**src/rtl/mips_hazard_unit.sv**
```systemverilog
// mips_hazard_unit: stall, flush and forward-select control for the pipelined MIPS core.
// Define HAZARD_PERF_EN to add the stall_count/flush_count performance counters.
module mips_hazard_unit #(
  parameter int REG_AW = 5,
  parameter int M_STAGES = 1,
  localparam int FW = $clog2(M_STAGES + 2)
) (
  input  logic              clk,
  input  logic              reset_n,
  input  logic              valid_d,
  input  logic [REG_AW-1:0] rs_d,
  input  logic [REG_AW-1:0] rt_d,
  input  logic              use_rs_d,
  input  logic              use_rt_d,
  input  logic [REG_AW-1:0] dest_d,
  input  logic              reg_write_d,
  input  logic              mem_to_reg_d,
  input  logic              branch_d,
  input  logic              pc_src_d,
  input  logic              jump_d,
  output logic              stall_f,
  output logic              stall_d,
  output logic              flush_d,
  output logic              flush_x,
  output logic [FW-1:0]     fwd_a_x,
  output logic [FW-1:0]     fwd_b_x,
  output logic [FW-1:0]     fwd_a_d,
  output logic [FW-1:0]     fwd_b_d
`ifdef HAZARD_PERF_EN
  ,
  output logic [31:0]       stall_count,
  output logic [31:0]       flush_count
`endif
);
  // Producers only need write-enable (valid & reg_write), dest and load; X also keeps its sources.
  typedef struct packed {
    logic              wr;
    logic [REG_AW-1:0] dest;
    logic              ld;
  } prod_t;
  typedef struct packed {
    prod_t             p;
    logic              use_rs;
    logic              use_rt;
    logic [REG_AW-1:0] rs;
    logic [REG_AW-1:0] rt;
  } cons_t;
  cons_t x;
  prod_t m [M_STAGES];
  prod_t w;
  logic stall;
  logic [1:0] hx;
  logic [1:0] hm;
  // Returns {load match, any match}.
  function automatic logic [1:0] hit(input prod_t p, input logic [REG_AW-1:0] r, input logic u);
    logic h;
    h = p.wr & (p.dest == r) & (r != '0) & u;
    return {h & p.ld, h};
  endfunction
  always_comb begin
    hm = '0;
    hx = hit(x.p, rs_d, use_rs_d) | hit(x.p, rt_d, use_rt_d);
    stall = hx[1] | (branch_d & hx[0]);
    for (int k = 0; k < M_STAGES; k++) begin
      hm = hit(m[k], rs_d, use_rs_d) | hit(m[k], rt_d, use_rt_d);
      if (hm[1] && (k < M_STAGES - 1 || branch_d)) stall = 1'b1;
    end
    stall = stall & valid_d;
  end
  assign stall_f = stall;
  assign stall_d = stall;
  assign flush_x = stall;
  assign flush_d = valid_d & (pc_src_d | jump_d) & ~stall;
  // Walk oldest to youngest so the youngest non-load match overwrites.
  always_comb begin
    fwd_a_x = |hit(w, x.rs, x.use_rs) ? FW'(M_STAGES + 1) : '0;
    fwd_b_x = |hit(w, x.rt, x.use_rt) ? FW'(M_STAGES + 1) : '0;
    fwd_a_d = '0;
    fwd_b_d = '0;
    for (int k = M_STAGES - 1; k >= 0; k--) begin
      if (hit(m[k], x.rs, x.use_rs) == 2'b01) fwd_a_x = FW'(k + 1);
      if (hit(m[k], x.rt, x.use_rt) == 2'b01) fwd_b_x = FW'(k + 1);
      if (branch_d && hit(m[k], rs_d, use_rs_d) == 2'b01) fwd_a_d = FW'(k + 1);
      if (branch_d && hit(m[k], rt_d, use_rt_d) == 2'b01) fwd_b_d = FW'(k + 1);
    end
  end
  always_ff @(posedge clk or negedge reset_n) begin
    if (!reset_n) begin
      x <= '0;
      w <= '0;
      for (int k = 0; k < M_STAGES; k++) m[k] <= '0;
    end else begin
      x <= (valid_d & ~stall) ? {reg_write_d, dest_d, mem_to_reg_d, use_rs_d, use_rt_d, rs_d, rt_d} : '0;
      m[0] <= x.p;
      for (int k = 1; k < M_STAGES; k++) m[k] <= m[k-1];
      w <= m[M_STAGES-1];
    end
  end
`ifdef HAZARD_PERF_EN
  always_ff @(posedge clk or negedge reset_n) begin
    if (!reset_n) begin
      stall_count <= '0;
      flush_count <= '0;
    end else begin
      stall_count <= stall_count + 32'(stall);
      flush_count <= flush_count + 32'(flush_d);
    end
  end
`endif
endmodule

```
**config.mk**
```make
export PLATFORM = ihp-sg13g2
export DESIGN_NAME = mips_hazard_unit
export DESIGN_NICKNAME = d
export VERILOG_FILES = /design/src/rtl/mips_hazard_unit.sv
export SDC_FILE = /design/constraint.sdc
export NUM_CORES = 1
export LEC_CHECK = 0
export BUFFER_PORTS_ARGS = -buffer_cell sg13g2_buf_4
export CORE_MARGIN = 17
export CORE_UTILIZATION = 55
export CTS_BUF_LIST = sg13g2_buf_8
export DETAILED_ROUTE_END_ITERATION = 8
export HOLD_SLACK_MARGIN = 0.02
export PLACE_DENSITY = 0.81
export SLEW_MARGIN = 20
export SYNTH_ARGS = -nofsm -noshare
export SYNTH_HDL_FRONTEND = slang
export SYNTH_SLANG_ARGS = --single-unit
```
**constraint.sdc**
```tcl
create_clock -name clk -period 1.5 [get_ports clk]
set_input_delay 0.3 -clock clk [delete_from_list [all_inputs] [get_ports clk]]
set_output_delay 0.3 -clock clk [all_outputs]
set_load 0.01 [all_outputs]
```
==> results of run 1 <==
## worst reg2reg max path, stage by stage, from the launching register on
cell and delay [ns]:
sg13g2_dfrbpq_2 0.20, sg13g2_buf_1 0.08, sg13g2_xor2_1 0.13, sg13g2_a221oi_1 0.06
sg13g2_a22oi_1 0.13, sg13g2_nand2b_2 0.13, sg13g2_buf_1 0.07, sg13g2_buf_1 0.06
sg13g2_buf_1 0.07, sg13g2_buf_2 0.12, sg13g2_and4_1 0.17
## metal layers
| layer | share of wire, % | track usage, % |
|---|---|---|
| Metal2 | 57 | 22.4 |
| Metal3 | 39 | 10.0 |
| Metal4 | 4.1 | 0.606 |
| Metal5 | 0 | 0 |
## worst paths after layout
path,cells past startpoint,slack (ns),end,from
min in group asynchronous,1,0.33,x[13],reset_n
max in group asynchronous,3,0.74,x[7],reset_n
worst max-delay path,7,-0.02,stall_f,branch_d
worst max register to register,10,0.15,x[3],m[4]
worst min-delay path,0,0.21,m[6],x[18]
worst min register to register,0,0.21,m[6],x[18]
## sequential cells by signal, summed over array words and instances, names as in the netlist
name  cells
x        19
m         7
w         6
## per-stage QoR
step / utilization [%] / setup TNS [ns]
6_report: 74.6 / -0.0598
5_1_grt: 74.6 / -0.235
4_1_cts: 72.9 / 0
3_5_place_dp: 67.9 / -0.640
3_3_place_gp: 67.9 / -0.271
2_1_floorplan: - / 0
## what timing repair did
item | CTS | global route
pin swaps | 2 | 5
setup buffers | 5 | 4
endpoints found under the setup margin | 3 | 16
gates cloned | 0 | 0
hold endpoints to repair | 0 | 0
gates resized for setup | 5 | 11
## area by class of cell
type / instances / area (um2) / share of cell area, %
clock buffer: 9 / 212 / 5.36
multi-input combinational: 109 / 1430 / 36.1
tie: 2 / 14.5 / 0.367
timing repair buffer: 59 / 691 / 17.5
sequential: 32 / 1580 / 39.9
inverter: 6 / 32.7 / 0.825
## power groups by stage
stage / clock, W / combinational, W / sequential, W
2_1_floorplan: 0 / 0.0000864 / 0.00123
3_3_place_gp: 0 / 0.000160 / 0.00124
3_5_place_dp: 0 / 0.000165 / 0.00124
4_1_cts: 0.000679 / 0.000172 / 0.00123
5_1_grt: 0.000711 / 0.000194 / 0.00124
6_report: 0.000668 / 0.000179 / 0.00123
## kinds of logic after synthesis
| kind of cell | synth area share (%) |
|---|---|
| other cells | 0.237 |
| compound gates | 4.55 |
| simple gates | 22.0 |
| xor+xnor | 18.0 |
| flops | 51.1 |
| buf+inv | 4.08 |
## synthesized netlist by cell type (3+ instances only)
| master | n |
|---|---|
| sg13g2_o21ai_1 | 5 |
| sg13g2_nand4_1 | 3 |
| sg13g2_xor2_1 | 25 |
| sg13g2_nor2_1 | 3 |
| sg13g2_nand2_1 | 5 |
| sg13g2_xnor2_1 | 13 |
| sg13g2_nor3_1 | 3 |
| sg13g2_nand3_1 | 5 |
| sg13g2_buf_1 | 5 |
| sg13g2_nor4_1 | 12 |
| sg13g2_inv_1 | 6 |
| sg13g2_and4_1 | 16 |
| sg13g2_dfrbpq_1 | 32 |
==> summary by stage, run 1 <==
Clocking
The CTS tree is done. The CTS clock-pin slew for the worst setup and hold paths is 0.03 ns. The number of hold buffers added after CTS was 0. The later-pin clock latency in the skew report is 0.17 ns. CTS saw 32 sinks.

The clock root buffer is sg13g2_buf_8. The largest buffer count on any clock path is 2. The H-tree was split into 3 levels. TritonCTS created 9 clock buffers.

Setup path
The worst setup path is captured at a primary output. The critical path's most frequent cell is sg13g2_buf_4. Walking the worst path, the cells encountered are buf_4, o21ai_1, nor4_1, nor2b_1, a22oi_1, a21oi_2, buf_4. Of all nets on the critical path, the largest fanout is 4. The delay of the slowest cell on the worst path is 0.23 ns. The category of cells accounting for the largest share of critical-path delay is simple AND/OR/NAND/NOR gates.

Data on the critical path arrives at its endpoint at 1.22 ns. The worst setup path is launched from a primary input. Together, buffers and inverters on the worst path number 2. The cell type of the slowest stage on the worst timing path is sg13g2_nor4_1. The required time at the worst-slack endpoint is 1.20 ns. The category of the critical setup timing path is primary input to primary output.

Floorplanning
The core area is 0.00531 mm2. The floorplan step defined a die boundary enclosing 0.0118 mm2. Pin placement for this block handled 37 I/O pins. The y dimension of the die is 109 um. For this configuration, the core starts out at a cell density of 57.8%. From left edge to right edge, the die measures 109 um. The number of tap cells added at floorplan is 0. In this run the core area contains 19 standard-cell rows.

Yosys
The synthesized design devotes to its leading area cell type 51.1% of total area. The largest area contributor in the netlist is sg13g2_dfrbpq_1. After synthesis, the mean cell area works out to 19.7 um2. The register area share after synthesis is 51.1%. In this run, synthesis produced a sequential element count of 32.

The predominant post-synthesis flop cell is sg13g2_dfrbpq_1. By area the synthesized netlist is led by sg13g2_dfrbpq_1 (51%), sg13g2_xor2_1 (12%), sg13g2_and4_1 (7.6%). The mapped netlist covers 0.00307 mm2. For this run, the number of Yosys warnings is 1.

The count of unique library cells instantiated by Yosys is 26. The instance count of the mapped netlist is 156.

STA
The number of max-fanout violations in the final report is 0. Setup repair after global routing could not meet its margin everywhere. Setup slack on the critical path of the routed design comes to -0.0202 ns. The final number of hold-violating endpoints is 0.

The setup-violating endpoint count in the final report is 3. Dividing the final minimum period by the clock period gives 101%. The worst slew slack as a fraction of its limit is 91.7%.

The final max-slew violation count came to 0. On the final layout, the worst clock skew is 0.00316 ns. The worst hold slack across all endpoints is 0.205 ns. The clock period minus final worst setup slack is 1.52 ns. For the pin with the worst max-slew slack, the measured transition is 0.208 ns. Static timing analysis puts the maximum clock frequency at 658 MHz.

Placement
The minimum setup slack after placement is -0.0746 ns. The number of input and output port buffers inserted is 34. The final weighted congestion in routability-driven placement is 0.526. Once placement finished, the instance area stood at 0.00361 mm2. Once placement completed, the tool counted placed cells totaling 200.

The post-detailed-placement half-perimeter wirelength is 4.85 mm.

Global route
The initial antenna violation count is 0. The number of global-route vias before repair was 1,431. The residual overflow from global routing is 0. The overall routing resource usage is 7.81%.

The pin count of the biggest net entering global routing is 9. The first global-routing pass estimated 9.86 mm of wire.

Detailed routing
Using the TritonRoute via totals, the vias-per-cell ratio works out to 6.61. The number of detailed-routing iterations run before antenna repair is 4. The mean routed wirelength per cell is 29.1 um. For this run, design rule violations remaining after detail routing come to 0. The detailed-route via count is 1,435. The violation count after the first detailed-route iteration is 106. The routed wire length is 6.32 mm.

The routed design uses 2.46 mm of Metal3 wire. After detailed routing, the wire length on Metal2 is 3.60 mm. The detail route stage leaves a number of antenna-violating nets equal to 0.

The wire length on Metal4 is 260 um.

Power
The sequential share of power is 59.3%. Overall power consumption after layout is estimated at 0.00208 W. Cell internal power was estimated by the tool at 0.00174 W. Summed over all nets, the switching power comes to 0.000344 W.

The proportion of power drawn by the clock network is 32.1%. The analysis attributes to cell leakage a power of 119 nW. The power density over cell area is 525 mW/mm2. The switching power as a share of total power is 16.5%. The worst vdd rail ir drop is 3540 uV.

The portion of total power attributed to combinational logic is 8.6%.

Min path
The kind of path behind the tightest hold check is flop to flop.

Final layout
Leaving out fill and tap cells, the most frequent cells in the layout are sg13g2_buf_4 (33), sg13g2_dfrbpq_1 (26), sg13g2_xor2_1 (25), sg13g2_buf_1 (21), sg13g2_and4_1 (16). The filler cell count in the final layout is 211. Relative to the synthesized area, the layout overhead comes to 29.1%. The fraction of final layout cells sized beyond drive strength 1 is 29.0%. The layout net count is 244. The design area is 0.00396 mm2. The library cell used most frequently in the layout, excluding fill and tap cells, is sg13g2_buf_4. The finished layout holds 217 standard cells, fillers aside. The antenna cell count is 0.

Status
The flow ran to the end, but the final reports show violations. The final reports fail on negative setup slack.

Job
The reported max-cap violation count is 0.
No activity file was read; power rests on OpenSTA's default activity.
==> run 2: changes to the inputs <==
- HOLD_SLACK_MARGIN: 0.02 -> 0.1
- RECOVER_POWER: not set -> 100
==> summary by stage, run 2 (same netlist as run 1, synthesis figures left out) <==
Power
The power density over cell area is 527 mW/mm2. The leakage power total is 120 nW. IR analysis of the VDD net gives a maximum drop of 3540 uV. Summing internal, switching and leakage power gives 0.00208 W.

Job
The tool flagged a number of max-cap violations equal to 0.

Global route
The initial antenna violation count is 0. The number of global-route vias before repair came to 1,431. The pin count of the biggest net entering global routing is 9.

The first global-routing pass estimated 9.86 mm of wire. Across every metal layer, demand over resource in global routing totals 7.81%. For this run the aggregate overflow at the end of global routing stands at 0.

Detailed routing
The number of detailed-routing iterations run before antenna repair is 4. The final layout contains routed wiring with a total length of 6.28 mm. The residual antenna-violating net count after detailed routing is 0. The mean routed wirelength per cell is 29.0 um. After detailed routing, the number of vias per cell comes to 6.74.

Wire segments on Metal3 add up to 2.45 mm in the final route. After the first detailed-routing iteration, the DRC count stood at 92. The detailed router placed 1,462 vias in this run. After detailed routing, the Metal4 layer carries 338 um of wire. In the routed design, unresolved DRC markers number 0.

After detailed routing, the wire length on Metal2 is 3.50 mm.

Setup path
The critical path contains buffers and inverters numbering 2 combined. The worst register-to-register path has a depth of 10. The arrival time reported for the critical path endpoint is 1.22 ns. Across all register-to-register paths, the minimum setup slack is 0.14 ns. By instance count, the cell type seen most on the critical path is sg13g2_buf_4. The category of the critical setup timing path is primary input to primary output. STA classifies the critical path startpoint as a primary input.

The destination of the worst register-to-register timing path is x[3]. The delay of the slowest cell on the worst path is 0.23 ns. Traced cell by cell, the critical path runs through buf_4, o21ai_1, nor4_1, nor2b_1, a22oi_1, a21oi_2, buf_4. The worst register-to-register path begins at m[4].

Of all nets on the critical path, the largest fanout is 4. The required time at the worst-slack endpoint is 1.20 ns. The cell type of the slowest stage on the worst timing path is sg13g2_nor4_1. The worst setup path is captured at a primary output. The kind of cell with the highest combined delay along the critical path is simple AND/OR/NAND/NOR gates.

Placement
The number of input and output port buffers inserted is 34. The post-detailed-placement half-perimeter wirelength is 4.85 mm. Timing analysis after detailed placement gives a worst setup slack of -0.0746 ns.

The number of placed instances, taps included, is 200. At the end of routability-driven placement, the weighted congestion stood at 0.526.

Clocking
Clock-pin slew was measured on the worst setup and hold paths at 0.03 ns. The number of H-tree levels is 3. The tree built by TritonCTS fans out to 32 sinks.

At the later pin of the worst-skew pair, clock insertion delay measures 0.17 ns. The post-cts hold buffer count is 0. TritonCTS built the clock tree.

Counting the buffers created by CTS gives 9. The largest buffer count on any clock path is 2. The clock root buffer is sg13g2_buf_8.

Floorplanning
The area of the die is 0.0118 mm2. After floorplanning, the core was sized to cover 0.00531 mm2. The number of tap cells added at floorplan is 0.

The y dimension of the die is 109 um. The x dimension of the die is 109 um. The site row count is 19. The effective utilization at floorplan is 57.8%. During I/O placement, the number of pins put on the boundary was 37.

Status
The run finished, with violations left. The final reports fail on negative setup slack.

STA
The minimum setup slack in the final design is -0.0207 ns. The final number of hold-violating endpoints is 0. The worst path in the final design needs a cycle of 1.52 ns, including I/O delays and setup. Setup violations remaining at the end of the flow were counted as 3. The worst slew slack as a fraction of its limit is 90.4%. The worst hold slack across all endpoints is 0.205 ns. The final max-slew violation count is 0. In the final timing run, aggregate negative setup slack is -0.0612 ns.

The timing-limited maximum frequency is 658 MHz. The number of max-fanout violations in the final report is 0. At the pin with the least slew margin, the transition time is 0.241 ns. Setup repair after global routing could not meet its margin everywhere. After layout, the worst path uses 101% of the clock period. The clock arrives with 0.00318 ns of skew.

Final layout
The antenna cell count is 0. The area overhead of the layout relative to synthesis is 28.5%. The register with the most flip-flops in the layout has 19 of them. After the flow finishes, the layout carries non-filler instances totaling 217.

Of the cells placed in the final design, the portion with a size suffix greater than 1 is 27.6%. At the end of the flow, the number of nets in the layout was 244. The most common cell after layout, fill and taps aside is sg13g2_buf_4.

The register name with the most flops is x. The largest registers in the layout are x (19), m (7), w (6). The top cell types in the final layout, fill and taps aside, are sg13g2_buf_4 (32), sg13g2_dfrbpq_1 (26), sg13g2_xor2_1 (25), sg13g2_buf_1 (23), sg13g2_and4_1 (16).

Min path
The startpoint identified for the worst hold timing path is x[18]. Along the worst hold path, the cell count comes to 0. The kind of path behind the tightest hold check is flop to flop. The worst hold path terminates at m[6].
==> run 2: power breakdown <==
part           switching (W)  total, W  internal [W]
Clock               0.000229  0.000668      0.000439
Combinational      0.0000831  0.000177     0.0000935
Sequential         0.0000305   0.00123       0.00120
==> run 2: how the worst max path moves through the flow <==
stage	from	endpoint	slack (ns)	depth (start not counted)
finish	branch_d	stall_f	-0.02	7
global route	m[4]	stall_f	-0.08	6
CTS	m[5]	stall_d	0.01	6
detailed placement	rt_d[2]	x[3]	-0.07	8
global placement	rs_d[3]	x[3]	-0.04	8
floorplan	rt_d[2]	stall_d	0.05	8
==> run 2: routing by layer <==
layer	GRT usage, %	share of wire (%)	vias to the layer above
Metal3	10.0	39	64
Metal5	0	0	-
Metal4	0.606	5.4	0
Metal1	-	-	714
Metal2	22.4	56	684
==> run 2: worst reg2reg max path, delay by kind of cell, from the launching register on <==
family                 cells  stage delay [ns]
XOR/XNOR                   1             0.13
AND/OR/NAND/NOR            2             0.31
AO/OA/AOI/OAI              2             0.19
flip-flops                 1             0.20
buffers and inverters      5             0.40
==> run 2: what timing repair did <==
item	4_1_cts	5_1_grt
setup buffers	5	4
pin swaps	2	5
hold endpoints to repair	0	0
setup endpoints to repair	3	16
resized for setup	5	11
==> run 2: cell type report <==
type / count / area, um2
Tie cell: 2 / 14.5
Multi-Input combinational cell: 109 / 1420
Sequential cell: 32 / 1580
Timing Repair Buffer: 59 / 682
Clock buffer: 9 / 212
Fill cell: 213 / 1370
Inverter: 6 / 32.7
==> run 2: through the flow <==
step                util (%)  cell area (um2)
floorplan                  -             3080
global placement        67.9             3610
detailed placement      67.9             3610
CTS                     72.9             3870
global route            74.2             3940
finish                  74.2             3940
==> run 3: changes to the inputs <==
- CORE_UTILIZATION: 55 -> 56
- PLACE_DENSITY: 0.81 -> 0.83
==> summary by stage, run 3 (same netlist as run 1, synthesis figures left out) <==
Status
The run finished, with violations left. The checks that failed: negative setup slack.

STA
The worst slew slack as a fraction of its limit is 90.5%. Hold timing on the final database bottoms out at a slack of 0.205 ns. The clock period minus final worst setup slack is 1.54 ns.

Setup repair after global routing could not meet its margin everywhere. The final max-slew violation count is 0. The final number of hold-violating endpoints came to 0. The worst-case clock skew is 0.00437 ns. Based on the critical path, the design can be clocked at up to 651 MHz. Setup violations remaining at the end of the flow were counted as 4. For the pin with the worst max-slew slack, the measured transition is 0.237 ns. The share of the clock period used by the worst path is 102%.

The number of max-fanout violations in the final report is 0. The minimum setup slack in the final design is -0.0366 ns.

Final layout
Ranked by flip-flop count, first place goes to x. The filler cells instantiated in the layout total 218. The most common cell after layout, fill and taps aside is sg13g2_buf_4. The layout net count is 243. The area overhead of the layout relative to synthesis is 28.6%. The post-route netlist has 26.9% of its cells at a drive strength greater than 1.

0 antenna diodes ended up in the layout. The number of flip-flops under the largest register name is 19. In the layout the commonest cells are sg13g2_buf_4 (30), sg13g2_xor2_1 (25), sg13g2_dfrbpq_1 (25), sg13g2_buf_1 (24), sg13g2_and4_1 (16). The post-route core utilization is 74.8%. The largest registers in the layout are x (19), m (7), w (6).

Setup path
The signal on the critical path passes through buf_4, or2_1, a221oi_1, a22oi_1, nand2b_2, a21oi_2, buf_4. The largest single stage delay on the critical path is 0.23 ns. The largest individual stage delay along the critical path comes from the cell sg13g2_a221oi_1. The worst setup path is of the primary input to primary output kind. The worst setup path is launched from a primary input. In this run the critical register-to-register path is captured at x[5]. In this run the critical register-to-register path is launched from m[4]. The required time at the worst-slack endpoint is 1.20 ns. The arrival time reported for the critical path endpoint is 1.24 ns. The critical path's most frequent cell is sg13g2_buf_4.

The register-to-register setup slack is 0.13 ns. In this run the worst path has a maximum fanout of 5. The worst setup path is captured at a primary output. The depth of the worst register-to-register path is 8.

Detailed routing
The violation count after the first detailed-route iteration is 166. For this block, the via count after detailed routing is 1,469. After detailed routing, the average wire length per cell comes to 29.2 um. Wires add up to 6.30 mm. In the detailed route, the total length drawn on Metal4 is 404 um. For this run, design rule violations remaining after detail routing come to 0.

The residual antenna-violating net count after detailed routing is 0. The routed via count divided by cell count is 6.80. The Metal2 routed wirelength after detailed routing is 3.46 mm. The first detailed-routing pass took 4 iterations. Summed over all nets, wire length on Metal3 after detailed routing comes to 2.42 mm.

Floorplanning
The area of the die is 0.0117 mm2. In this run the vertical extent of the chip is 108 um. The number of tap cells added at floorplan is 0.

The core area is 0.00527 mm2. The die is 108 um wide. In this run the count of I/O pins placed on the die edge is 37. The effective utilization at floorplan is 58.1%.

The site row count is 19.

Min path
In this run the most critical hold path is launched from x[12]. The sink of the worst hold path is m[0]. The worst hold path passes through 0 cells.

The kind of path behind the tightest hold check is flop to flop.

Power
In this run the power density over the cells is 525 mW/mm2. The leakage power total is 115 nW. The worst vdd rail ir drop is 2780 uV.

Job
The reported max-cap violation count is 0.

Placement
Prior to clock tree synthesis, the placed netlist has a worst setup slack of -0.0643 ns. The congestion estimate from routability-driven global placement came to 0.533. The number of input and output port buffers inserted is 34. Detailed placement finished with a half-perimeter wire length of 4.92 mm.

Global route
The number of global-route vias before repair was 1,470. After global routing the overflow that remains totals 0. Entering global routing, the biggest net connects 9 pins. Global routing used 8.06% of the available tracks. The initial antenna violation count was 0. The first global-routing pass estimated 9.77 mm of wire.

Clocking
The largest buffer count on any clock path is 2. After clock tree synthesis, the clock-pin slew on the worst setup and hold paths is 0.02 ns. The later-pin clock latency in the skew report is 0.16 ns. The clock root buffer is sg13g2_buf_8.

TritonCTS built the clock tree. CTS saw 32 sinks. The CTS buffer count is 9.

The number of H-tree levels is 3.
run 3: cell count changes in the layout (fill, tap and decap cells not counted), sizes merged:
cell	delta
buf	-2
dlygate4sd1	+1
run 3: through the flow:
step / instance area, um2 / TNS, ns / total power, W / cells
2_1_floorplan: 3080 / 0 / 0.00131 / 157
3_3_place_gp: 3600 / -0.194 / 0.00139 / 199
3_5_place_dp: 3600 / -0.491 / 0.00140 / 199
4_1_cts: 3880 / -0.000111 / 0.00206 / 213
5_1_grt: 3940 / -0.324 / 0.00212 / 216
6_report: 3940 / -0.109 / 0.00207 / 216
run 3: final cells by class:
| cell class | instances | area (um2) | area share, % |
|---|---|---|---|
| tie cells | 2 | 14.5 | 0.368 |
| multi-input cells | 109 | 1420 | 36.1 |
| repair buffers | 58 | 680 | 17.3 |
| flip-flops and latches | 32 | 1580 | 40.1 |
| inverters | 6 | 32.7 | 0.828 |
| clock buffers | 9 | 212 | 5.38 |
run 3: critical path, delay by kind of cell:
kind,cells,cell delay (ns)
buf+inv,2,0.19
compound gates,3,0.49
simple gates,2,0.25
run 3: how the worst max path moves through the flow:
stage,startpoint,endpoint
4_1_cts,m[2],stall_d
6_report,rt_d[3],stall_d
2_1_floorplan,rt_d[2],stall_d
3_3_place_gp,rs_d[3],x[3]
3_5_place_dp,rs_d[3],x[2]
5_1_grt,m[4],flush_x
run 3: what timing repair did:
item                       4_1_cts  5_1_grt
setup buffers                    5        4
hold endpoints to repair         0        0
setup endpoints to repair        3       16
hold buffers                     0        0
pin swaps                        5       13
resized for setup                8        9
run 3: layer usage:
metal	up-vias	GRT usage (%)	share of wire (%)
Metal3	78	11.3	38
Metal4	4	0.767	6.4
Metal1	711	-	-
Metal5	-	0	0.36
Metal2	676	21.6	55
run 3: report_power, final:
| group | internal [W] | switching, W |
|---|---|---|
| combinational | 0.0000960 | 0.0000869 |
| sequential | 0.00120 | 0.0000298 |
| clock | 0.000438 | 0.000215 |
| total | 0.00174 | 0.000331 |
